### src/rtl/motor_move_sequencer.sv
// rtl/motor_move_sequencer.sv - one MOTOR_CONTROL channel positioning move sequencer
//
// Runs one move: power-up, enable, duty ramp, run, counted stop, brake.
// Optional build macro: MOVE_SEQ_DECEL_EN adds a DECEL state that ramps the
// duty down over the last DECEL_PULSES tacho pulses of a move.
//
// Ports:
//   CLK, RST                 clock, synchronous active-high reset
//   CMD_VALID / CMD_READY    move command handshake (ready only in IDLE)
//   CMD_DIR/PULSES/DUTY      direction, target tacho edge count, target duty
//   ABORT                    level, controlled stop through BRAKE
//   FAULT_CLR                pulse, leave FAULT
//   TACHO, DIAG              asynchronous feedback (DIAG active-low)
//   M_C                      [0]=PWR [1]=EN [2]=FWDREV [3]=BR
//   DUTY_VALUE               duty to MOTOR_CONTROL
//   PULSE_CNT                tacho edges counted in current/last move
//   BUSY, DONE, FAULT_CODE   status (00 none, 01 stall, 10 diag, 11 aborted)
module motor_move_sequencer #(
    parameter logic [15:0] RAMP_STEP     = 16'd250,
    parameter int unsigned RAMP_DIV      = 50000,
    parameter int unsigned PWR_SETTLE    = 50000,
    parameter int unsigned BRAKE_HOLD    = 2500000,
    parameter int unsigned STALL_TIMEOUT = 5000000
`ifdef MOVE_SEQ_DECEL_EN
    ,
    parameter logic [15:0] DECEL_PULSES  = 16'd32
`endif
) (
    input  logic        CLK,
    input  logic        RST,
    input  logic        CMD_VALID,
    output logic        CMD_READY,
    input  logic        CMD_DIR,
    input  logic [15:0] CMD_PULSES,
    input  logic [15:0] CMD_DUTY,
    input  logic        ABORT,
    input  logic        FAULT_CLR,
    input  logic        TACHO,
    input  logic        DIAG,
    output logic [3:0]  M_C,
    output logic [15:0] DUTY_VALUE,
    output logic [15:0] PULSE_CNT,
    output logic        BUSY,
    output logic        DONE,
    output logic [1:0]  FAULT_CODE
);

    localparam logic [31:0] RAMP_LAST  = 32'(RAMP_DIV - 1);
    localparam logic [31:0] PWR_LAST   = 32'(PWR_SETTLE - 1);
    localparam logic [31:0] BRAKE_LAST = 32'(BRAKE_HOLD - 1);
    localparam logic [31:0] STALL_LAST = 32'(STALL_TIMEOUT - 1);

    typedef enum logic [2:0] {
        ST_IDLE,
        ST_PWR_ON,
        ST_RAMP,
        ST_RUN,
        ST_BRAKE,
        ST_FAULT,
        ST_DECEL
    } state_t;

    state_t      state;
    logic [31:0] timer;
    logic [31:0] stall_cnt;
    logic        dir_l;
    logic [15:0] tgt_pulses;
    logic [15:0] tgt_duty;

    logic        tacho_s1, tacho_s2, tacho_s3;
    logic        diag_s1, diag_s2, diag_low_d;

    logic        tacho_edge;
    logic        diag_fault;
    logic [15:0] cnt_next;
    logic        target_hit;
    logic        stall_hit;
    logic        ramp_tick;
    logic [16:0] duty_sum;
    logic [15:0] duty_up;
`ifdef MOVE_SEQ_DECEL_EN
    logic [15:0] remaining;
    logic        decel_hit;
    logic [15:0] duty_down;
`endif

    // RST gates ready so the handshake reads 0 while reset is held
    assign CMD_READY = (state == ST_IDLE) && !RST;
    assign BUSY      = (state != ST_IDLE);

    always_comb begin
        tacho_edge = tacho_s2 & ~tacho_s3;
        // two consecutive synchronised low samples
        diag_fault = ~diag_s2 & diag_low_d;
        cnt_next   = (tacho_edge && PULSE_CNT != 16'hFFFF) ? PULSE_CNT + 16'd1 : PULSE_CNT;
        target_hit = (cnt_next >= tgt_pulses);
        // an edge on the timeout cycle itself still rescues the move
        stall_hit  = !tacho_edge && (stall_cnt == STALL_LAST);
        ramp_tick  = (timer == RAMP_LAST);
        // 17-bit sum so a large step near 16'hFFFF saturates instead of wrapping
        duty_sum   = {1'b0, DUTY_VALUE} + {1'b0, RAMP_STEP};
        duty_up    = (duty_sum >= {1'b0, tgt_duty}) ? tgt_duty : duty_sum[15:0];
`ifdef MOVE_SEQ_DECEL_EN
        remaining  = tgt_pulses - cnt_next;
        decel_hit  = (tgt_pulses > DECEL_PULSES) && (remaining <= DECEL_PULSES);
        if ({1'b0, DUTY_VALUE} >= {RAMP_STEP, 1'b0})
            duty_down = DUTY_VALUE - RAMP_STEP;
        else if (DUTY_VALUE < RAMP_STEP)
            duty_down = DUTY_VALUE;
        else
            duty_down = RAMP_STEP;
`endif
    end

    always_ff @(posedge CLK) begin
        if (RST) begin
            state      <= ST_IDLE;
            M_C        <= 4'b0000;
            DUTY_VALUE <= 16'd0;
            PULSE_CNT  <= 16'd0;
            DONE       <= 1'b0;
            FAULT_CODE <= 2'b00;
            timer      <= 32'd0;
            stall_cnt  <= 32'd0;
            dir_l      <= 1'b0;
            tgt_pulses <= 16'd0;
            tgt_duty   <= 16'd0;
            tacho_s1   <= 1'b0;
            tacho_s2   <= 1'b0;
            tacho_s3   <= 1'b0;
            diag_s1    <= 1'b1;
            diag_s2    <= 1'b1;
            diag_low_d <= 1'b0;
        end else begin
            tacho_s1   <= TACHO;
            tacho_s2   <= tacho_s1;
            tacho_s3   <= tacho_s2;
            diag_s1    <= DIAG;
            diag_s2    <= diag_s1;
            diag_low_d <= ~diag_s2;
            DONE       <= 1'b0;

            case (state)
                ST_IDLE: begin
                    M_C        <= 4'b0000;
                    DUTY_VALUE <= 16'd0;
                    if (CMD_VALID) begin
                        dir_l      <= CMD_DIR;
                        tgt_pulses <= CMD_PULSES;
                        tgt_duty   <= CMD_DUTY;
                        PULSE_CNT  <= 16'd0;
                        FAULT_CODE <= 2'b00;
                        if (CMD_PULSES == 16'd0) begin
                            DONE <= 1'b1;
                        end else begin
                            state <= ST_PWR_ON;
                            M_C   <= {1'b0, CMD_DIR, 1'b0, 1'b1};
                            timer <= 32'd0;
                        end
                    end
                end

                ST_PWR_ON: begin
                    if (diag_fault) begin
                        state      <= ST_FAULT;
                        M_C        <= 4'b0000;
                        DUTY_VALUE <= 16'd0;
                        FAULT_CODE <= 2'b10;
                    end else if (ABORT) begin
                        state      <= ST_BRAKE;
                        M_C        <= {1'b1, dir_l, 1'b0, 1'b1};
                        DUTY_VALUE <= 16'd0;
                        FAULT_CODE <= 2'b11;
                        timer      <= 32'd0;
                    end else if (timer == PWR_LAST) begin
                        state     <= ST_RAMP;
                        M_C       <= {1'b0, dir_l, 1'b1, 1'b1};
                        timer     <= 32'd0;
                        stall_cnt <= 32'd0;
                    end else begin
                        timer <= timer + 32'd1;
                    end
                end

                // The stall window opens on RAMP entry and runs continuously
                // through RUN/DECEL; only tacho edges restart it.
                ST_RAMP, ST_RUN, ST_DECEL: begin
                    PULSE_CNT <= cnt_next;
                    stall_cnt <= tacho_edge ? 32'd0 : stall_cnt + 32'd1;
                    if (diag_fault) begin
                        state      <= ST_FAULT;
                        M_C        <= 4'b0000;
                        DUTY_VALUE <= 16'd0;
                        FAULT_CODE <= 2'b10;
                    end else if (stall_hit) begin
                        state      <= ST_FAULT;
                        M_C        <= 4'b0000;
                        DUTY_VALUE <= 16'd0;
                        FAULT_CODE <= 2'b01;
                    end else if (ABORT) begin
                        state      <= ST_BRAKE;
                        M_C        <= {1'b1, dir_l, 1'b0, 1'b1};
                        DUTY_VALUE <= 16'd0;
                        FAULT_CODE <= 2'b11;
                        timer      <= 32'd0;
                    end else if (target_hit) begin
                        state      <= ST_BRAKE;
                        M_C        <= {1'b1, dir_l, 1'b0, 1'b1};
                        DUTY_VALUE <= 16'd0;
                        timer      <= 32'd0;
`ifdef MOVE_SEQ_DECEL_EN
                    end else if (state != ST_DECEL && decel_hit) begin
                        state <= ST_DECEL;
                        timer <= 32'd0;
                    end else if (state == ST_DECEL) begin
                        if (ramp_tick) begin
                            timer      <= 32'd0;
                            DUTY_VALUE <= duty_down;
                        end else begin
                            timer <= timer + 32'd1;
                        end
`endif
                    end else if (state == ST_RAMP) begin
                        if (ramp_tick) begin
                            timer      <= 32'd0;
                            DUTY_VALUE <= duty_up;
                            if (duty_up == tgt_duty)
                                state <= ST_RUN;
                        end else begin
                            timer <= timer + 32'd1;
                        end
                    end
                end

                ST_BRAKE: begin
                    // overshoot edges remain visible in PULSE_CNT
                    PULSE_CNT <= cnt_next;
                    if (diag_fault) begin
                        state      <= ST_FAULT;
                        M_C        <= 4'b0000;
                        DUTY_VALUE <= 16'd0;
                        FAULT_CODE <= 2'b10;
                    end else if (timer == BRAKE_LAST) begin
                        state <= ST_IDLE;
                        M_C   <= 4'b0000;
                        DONE  <= 1'b1;
                    end else begin
                        timer <= timer + 32'd1;
                    end
                end

                ST_FAULT: begin
                    M_C        <= 4'b0000;
                    DUTY_VALUE <= 16'd0;
                    if (FAULT_CLR)
                        state <= ST_IDLE;
                end

                default: begin
                    state      <= ST_IDLE;
                    M_C        <= 4'b0000;
                    DUTY_VALUE <= 16'd0;
                end
            endcase
        end
    end

endmodule

### config.mk
export PLATFORM = asap7
export DESIGN_NAME = motor_move_sequencer
export DESIGN_NICKNAME = d
export VERILOG_FILES = /design/src/rtl/motor_move_sequencer.sv
export SDC_FILE = /design/constraint.sdc
export NUM_CORES = 1
export LEC_CHECK = 0
export ABC_AREA = 1
export CAP_MARGIN = 15
export CELL_PAD_IN_SITES_DETAIL_PLACEMENT = 1
export CELL_PAD_IN_SITES_GLOBAL_PLACEMENT = 2
export CORE_MARGIN = 1
export CORE_UTILIZATION = 40
export CORNER = WC
export DETAILED_ROUTE_END_ITERATION = 10
export DONT_BUFFER_PORTS = 1
export PLACE_DENSITY = 0.84
export SLEW_MARGIN = 20
export SYNTH_ARGS = -nofsm -noshare
export SYNTH_HDL_FRONTEND = slang
export SYNTH_SLANG_ARGS = --single-unit
### constraint.sdc
# times in ps, capacitances in fF
create_clock -name CLK -period 1460 [get_ports CLK]
set_clock_uncertainty 5 [all_clocks]
set_input_delay 146 -clock CLK [delete_from_list [all_inputs] [get_ports CLK]]
set_output_delay 146 -clock CLK [all_outputs]
set_load 0.5 [all_outputs]
==> results.md, run 1 <==
- Status: finished clean
- Initial core utilization: 0.405
- Via density: 7.35
- Worst path required time: 1561 ps
- Top Ports: 81
- Largest net degree at the start of global routing: 73
- Die ar.: 492 um^2
- Resize count post-CTS: 0
- Post-route cell area: 171 um^2
- Max IR drop VDD: 869 uV
- # DRC: 0
- Nets: 1422
- Post-synth cell types: 38
- GR Util All Layers: 0.0915
- FF/Latch Area: 42.3 um^2
- Avg Inst Size Synth: 0.115 um^2
- Placement Setup Slack: 405 ps
- CP Class: register to register
- Critical R2R Launch: PULSE_CNT[1]
- Clock root buffer master: BUFx4
- Ratio of cells with drive above 1 in the final layout: 0.216
- CP endpoint: DUTY_VALUE[3]
- Skew-Pair Late Insertion Delay: 132 ps
- Crit Path Max Fanout: 14
- Hold Fails Final Rpt: 0
- Die width: 22.2 um
- Area after DPL: 163 um^2
- LEAKAGE: 2.12 uW
- Synth area leaders: DFFHQNx1, NAND2x1, AOI21x1, NOR2x1, OAI21x1
- RD Place Congestion: 0.562
- CTS tree: built
- Main flop type after synthesis: DFFHQNx1
- # H-tree levels: 4
- Overflow after GRT: 0
- Final min period: 1042 ps
- DR pass1 iterations: 3
- Worst r2r dst: DUTY_VALUE[3]
- TNS Setup: 0 ps
- Vias in the first global route: 10.9k
- R2R depth: 18
- First-pass GRT wire length: 5670 um
- Worst-Margin Slew: 245 ps
- Fin. max-slew vios: 0
- DP HPWL: 2740 um
- Per-cell routed wire length: 2.39 um
- Port buffer count: 0
- Die Span Y: 22.2 um
- Critical Path Sink Type: register
- Non-filler cells, final: 1543
- Worst endpoint data arrival time: 1143 ps
- Clock tree sinks: 145
- #FFs+latches synth: 145
- RSZ-0062 raised after global routing: no
- Cell taking the most area after synthesis: DFFHQNx1
- Num CTS Buffers: 17
- CTS clk-pin slew, worst paths: 25 ps
- DR iter-0 viols: 235
- Final worst slack: 418 ps
- Max transition margin: 0.235
- Fmax: 0.959 GHz
- Synth top area share: 0.260
- Post-DRT Antenna Nets: 0
- Mapped cell area: 163 um^2
- Fillers: 2645
- Synth warn: 1
- Tcrit/Tclk final: 0.714
- Asr flop ratio synth: 0
- N_diodes: 0
- Area occupied by multi-input gates: 106 um^2
- DP Cell Count: 1504
- CP Launch Type: register
- Maxcap violations: 0
- Hold WC Path Type: primary input to register
- Synth Net Count: 1454
- Seq/Total Area, Yosys: 0.260
- Final setup fails: 0
- Reg2reg setup slack: 418 ps
- Area Growth Syn to Fin: 4.66%
- Routed vias: 11.3k
- Max clock buf depth: 2
- Syn Inst Count: 1414
- Core area: 402 um^2
- Critical Path Start: PULSE_CNT[1]
- Final WL: 3690 um
- Pwr dens: 2310 nW/um^2
- Rows: 74
how the worst min path moves through the flow:
stage / start / slack, ps / endpoint / depth (start not counted)
after floorplan: diag_s1 / 62 / diag_s2 / 1
after global placement: diag_s1 / 64 / diag_s2 / 1
after detailed placement: diag_s1 / 64 / diag_s2 / 1
after CTS: RST / 4 / timer[20] / 1
after global routing: RST / 3 / diag_low_d / 1
final: RST / 13 / timer[20] / 1
cell type report:
| class | instances | area share |
|---|---|---|
| Timing Repair Buffer | 13 | 0.00992 |
| Sequential cell | 145 | 0.248 |
| Inverter | 206 | 0.0536 |
| Multi-Input combinational cell | 999 | 0.624 |
| Clock inverter | 9 | 0.00787 |
| Clock buffer | 23 | 0.0311 |
| Tap cell | 148 | 0.0253 |
synthesized netlist by cell type (49+ instances only):
cell type    n
AOI21x1    112
NAND3x1     49
NAND2x1    168
OAI21x1     81
DFFHQNx1   145
AND2x2      85
BUFx2       49
OA21x2      78
INVx1      202
AND3x1      57
NOR2x1     135
XOR2x2      52
per-layer routing:
| metal | vias to the layer above | wire length (um) | global-route usage |
|---|---|---|---|
| M1 | 4564 | - | - |
| M2 | 6359 | 1600 | 0.214 |
| M3 | 346 | 1780 | 0.183 |
| M4 | 72 | 226 | 0.0268 |
| M5 | 0 | 80 | 0.0210 |
| M6 | 0 | 0 | 0 |
| M7 | - | 0 | 0 |
critical path, stage by stage, from the launching register on:
cell      delay [ps]
DFFHQNx1         109
NOR2x2            58
NAND2x2           48
NOR2x2            30
AOI21x1           79
BUFx2             94
NAND2x1           41
NAND3x1           46
NAND3x1           29
INVx1             22
NAND2x1           17
OAI21x1           26
NAND2x2           24
NAND3x2           32
NOR2x2            54
AOI21x1          126
BUFx2            112
OAI21x1           32
AOI21x1           23
through the flow:
step / hold slack, ps / utilization / power (uW)
floorplan: 62.4 / - / 275
global placement: 63.8 / 0.404 / 288
detailed placement: 63.9 / 0.404 / 289
CTS: 4.01 / 0.421 / 394
global route: 3.40 / 0.424 / 407
finish: 12.6 / 0.424 / 394
logic make-up (layout without fill, tap and decap cells):
| logic type | after synthesis | after routing | synth area share |
|---|---|---|---|
| flops | 145 | 145 | 0.260 |
| simple gates | 589 | 589 | 0.357 |
| buf+inv | 270 | 251 | 0.0872 |
| fa+ha+maj | 2 | 2 | 0.00161 |
| xor+xnor | 57 | 57 | 0.0562 |
| compound gates | 351 | 351 | 0.239 |
registers in the layout, summed over array words and instances (netlist names):
name and flops:
stall_cnt 32, FAULT_CODE 2, tgt_pulses 16, dir_l 1, timer 32, DUTY_VALUE 16, state 3, tacho_s1 1
tgt_duty 16, diag_s2 1, DONE 1, diag_s1 1, diag_low_d 1, tacho_s2 1, tacho_s3 1, PULSE_CNT 16
M_C 4
placed cells by master, fill, tap and decap left out, types with 2 or more instances in the layout:
master / Yosys / routed
INVx1: 202 / 200
NAND2x1: 168 / 168
DFFHQNx1: 145 / 145
NOR2x1: 135 / 135
AOI21x1: 112 / 112
AND2x2: 85 / 85
OAI21x1: 81 / 81
OA21x2: 78 / 78
AND3x1: 57 / 57
XOR2x2: 52 / 52
NAND3x1: 49 / 49
AO21x1: 45 / 45
AND4x1: 21 / 21
AND5x1: 16 / 16
OR3x1: 16 / 16
NOR3x1: 16 / 16
BUFx10: 0 / 16
OA211x2: 11 / 11
AO22x1: 9 / 9
AO32x1: 9 / 9
OR4x1: 8 / 8
BUFx2: 49 / 7
OR2x2: 6 / 6
NOR2x2: 5 / 5
NAND2x2: 4 / 4
XNOR2x2: 4 / 4
INVx2: 4 / 4
INVx3: 0 / 4
BUFx24: 0 / 4
BUFx4f: 0 / 4
INVx6: 0 / 3
NAND3x2: 2 / 2
MAJx2: 2 / 2
AOI211x1: 2 / 2
BUFx16f: 0 / 2
repair_timing:
action                                 in CTS  in global routing
endpoints found under the hold margin       7                  0
hold buffers                                1                  0
setup buffers                               0                  0
power by group:
group	total, uW	internal, uW	switching (uW)
combinational	162	60.1	99.9
clock	106	63.9	41.9
sequential	126	113	13.0
total	394	237	155
Power figures use the tool's default switching activity.
==> run 2: changes to the inputs <==
Settings changed: ABC_AREA 1 to 0.
Clock period 1460 ps to 1070 ps, I/O delays scaled along.
==> run 2 against run 1 <==
Net effect: final cell count shrank 18%; sequential share of layout area grew 4.3 points; area after synthesis shrank 14%; critical path type unchanged.
==> results.md, run 2 <==
- LEAKAGE: 1.84 uW (was 2.12 uW)
- Final setup fails: 0 (unchanged)
- Rows: 68 (was 74)
- RSZ-0062 raised after global routing: no (unchanged)
- Final WL: 3190 um (was 3690 um)
- # H-tree levels: 4 (unchanged)
- Commonest non-fill, non-tap cells in the layout: DFFHQNx1, INVx1, NAND2x1 (was INVx1, NAND2x1, DFFHQNx1)
- Status: finished clean (unchanged)
- Asr flop ratio synth: 0 (unchanged)
- Worst path required time: 1184 ps (was 1561 ps)
- Seq/Total Area, Yosys: 0.302 (was 0.260)
- CTS clk-pin slew, worst paths: 25 ps (about the same)
- DR pass1 iterations: 4 (was 3)
- Critical Path Sink Type: register (unchanged)
- Synth area leaders: DFFHQNx1, BUFx2, NAND2x1, AO21x1, OR3x1 (was DFFHQNx1, NAND2x1, AOI21x1, NOR2x1, OAI21x1)
- Die width: 20.7 um (was 22.2 um)
- Hold WC Path Type: primary input to register (unchanged)
- TNS Setup: 0 ps (unchanged)
- Commonest non-fill, non-tap cell in the layout: DFFHQNx1 (was INVx1)
- Maxcap violations: 0 (unchanged)
- Max transition margin: 0.282 (was 0.235)
- Core area: 342 um^2 (was 402 um^2)
- Fin util: 0.425 (was 0.424)
- DP Cell Count: 1193 (was 1504)
- Largest net degree at the start of global routing: 46 (was 73)
- Overflow after GRT: 0 (unchanged)
- Hold Fails Final Rpt: 0 (unchanged)
- Post-synth cell types: 41 (was 38)
- Area occupied by multi-input gates: 84.2 um^2 (was 106 um^2)
- FF/Latch Area: 42.3 um^2 (unchanged)
- Top Ports: 81 (unchanged)
- Syn Inst Count: 1156 (was 1414)
- CP Launch Type: register (unchanged)
- Top flop regs: stall_cnt: 32 flops, timer: 32 flops (unchanged)
- Area Growth Syn to Fin: 3.95% (was 4.66%)
- R2R depth: 11 (was 18)
- Vias in the first global route: 9488 (was 10.9k)
- Port buffer count: 0 (unchanged)
- DR WL M3: 1540 um (was 1780 um)
- Worst-Margin Slew: 230 ps (was 245 ps)
- Worst r2r dst: timer[21] (was DUTY_VALUE[3])
- # DRC: 0 (unchanged)
- Synth cell count leaders: DFFHQNx1, INVx1, BUFx2 (was INVx1, NAND2x1, DFFHQNx1)
- Initial core utilization: 0.409 (was 0.405)
- Critical R2R Launch: PULSE_CNT[0] (was PULSE_CNT[1])
- Die Span Y: 20.7 um (was 22.2 um)
- Routed length on M2: 1320 um (was 1600 um)
- Main flop type after synthesis: DFFHQNx1 (unchanged)
- Clock root buffer master: BUFx4 (unchanged)
- Post-DRT Antenna Nets: 0 (unchanged)
- CTS tree: built (unchanged)
- Skew-Pair Late Insertion Delay: 128 ps (was 132 ps)
- Length of routed M4 wiring: 241 um (was 226 um)
- Hold path start: DIAG (was RST)
- Avg Inst Size Synth: 0.121 um^2 (was 0.115 um^2)
- Top Layer Used: M5 (unchanged)
- N_diodes: 0 (unchanged)
- Worst hold stages: 2 (was 1)
- Via density: 8.20 (was 7.35)
- Tcrit/Tclk final: 0.910 (was 0.714)
- Clock tree sinks: 145 (unchanged)
- Fillers: 2089 (was 2645)
- Synth top area share: 0.302 (was 0.260)
- DR iter-0 viols: 270 (was 235)
- DP HPWL: 2260 um (was 2740 um)
- #FFs+latches synth: 145 (unchanged)
- Non-filler cells, final: 1262 (was 1543)
- Max IR drop VDD: 1120 uV (was 869 uV)
- GR Util All Layers: 0.0881 (was 0.0915)
- Fmax: 1.03 GHz (was 0.959 GHz)
- Cell taking the most area after synthesis: DFFHQNx1 (unchanged)
- Fin. max-slew vios: 0 (unchanged)
- Per-cell routed wire length: 2.52 um (was 2.39 um)
- Max clock buf depth: 2 (unchanged)
- Synth Net Count: 1196 (was 1454)
- CP Class: register to register (unchanged)
- Final min period: 974 ps (was 1042 ps)
- Crit Path Max Fanout: 34 (was 14)
- Pwr dens: 3090 nW/um^2 (was 2310 nW/um^2)
- Ratio of cells with drive above 1 in the final layout: 0.319 (was 0.216)
- Mapped cell area: 140 um^2 (was 163 um^2)
- Synth warn: 1 (unchanged)
- RD Place Congestion: 0.563 (was 0.562)
- Reg2reg setup slack: 96 ps (was 418 ps)
- Nets: 1154 (was 1422)
- First-pass GRT wire length: 4890 um (was 5670 um)
- Worst Hold End: diag_s1 (was timer[20])
- Die ar.: 429 um^2 (was 492 um^2)
- Num CTS Buffers: 17 (unchanged)
- Most frequent cell after synthesis: DFFHQNx1 (was INVx1)
- Routed vias: 10.3k (was 11.3k)
- Worst endpoint data arrival time: 1088 ps (was 1143 ps)
run 2: cell count changes in the layout (fill, tap and decap cells not counted), sizes merged, moves of 40 or more:
cell / previous run / this run
OA211: 11 / 54
NOR2: 140 / 44
OAI21: 81 / 20
XOR2: 53 / 13
AOI21: 112 / 24
OR3: 16 / 74
NAND3: 51 / 6
NAND2: 172 / 77
INV: 213 / 126
run 2: metrics by stage:
step                instance area (um^2)  hold slack, ps  power (uW)  setup WS, ps
floorplan                            140            62.4         302           228
global placement                     136            67.4         307           125
detailed placement                   136            67.3         308           119
CTS                                  145           0.399         449           106
global route                         145           0.940         463          69.9
finish                               145            10.8         449          96.1
run 2: worst max-delay path by stage:
stage / start / to / cells after the start
2_1_floorplan: PULSE_CNT[11] / DUTY_VALUE[11] / 15
6_report: PULSE_CNT[0] / timer[21] / 11
4_1_cts: PULSE_CNT[0] / timer[21] / 11
5_1_grt: PULSE_CNT[0] / timer[21] / 11
3_3_place_gp: PULSE_CNT[0] / timer[21] / 11
3_5_place_dp: PULSE_CNT[0] / timer[21] / 11
run 2: report_power, final:
part           switching [uW]  internal, uW  leakage, uW
Combinational            79.4          67.0         1.33
Clock                    53.0          87.5        0.125
Sequential               14.8           145        0.377
run 2: routing by layer:
layer  up-vias  global-route usage
M5           0              0.0220
M3         441               0.174
M4          70              0.0296
M7           -                   0
M6           0                   0
M1        3975                   -
M2        5861               0.203
run 2: layout make-up:
class	instances	share of cell area
Multi-Input combinational cell	783	0.579
Sequential cell	145	0.291
Inverter	120	0.0363
Clock inverter	6	0.00421
Clock buffer	25	0.0377
Timing Repair Buffer	47	0.0250
Tap cell	136	0.0273
run 2: what timing repair did:
item                                   4_1_cts  5_1_grt
setup buffers                                0        0
resized for setup                            0        0
hold buffers                                34        2
endpoints found under the hold margin       51        5
run 2: cells by family after synthesis:
logic type	count (synthesis)	synth area share
AND/OR/NAND/NOR	445	0.297
AO/OA/AOI/OAI	282	0.242
buffers and inverters	228	0.0961
flip-flops	145	0.302
XOR/XNOR	50	0.0573
adder cells (fa/ha/maj)	6	0.00563
run 2: worst max-delay path, cell delays in order, from the launching register on:
cell	delay, ps
DFFHQNx1	121
OR3x1	79
OR4x1	121
OR5x1	109
AND3x1	40
AO21x1	34
OR5x1	77
AOI21x1	49
OA31x2	134
AND5x1	87
XNOR2x2	56
AND2x2	29
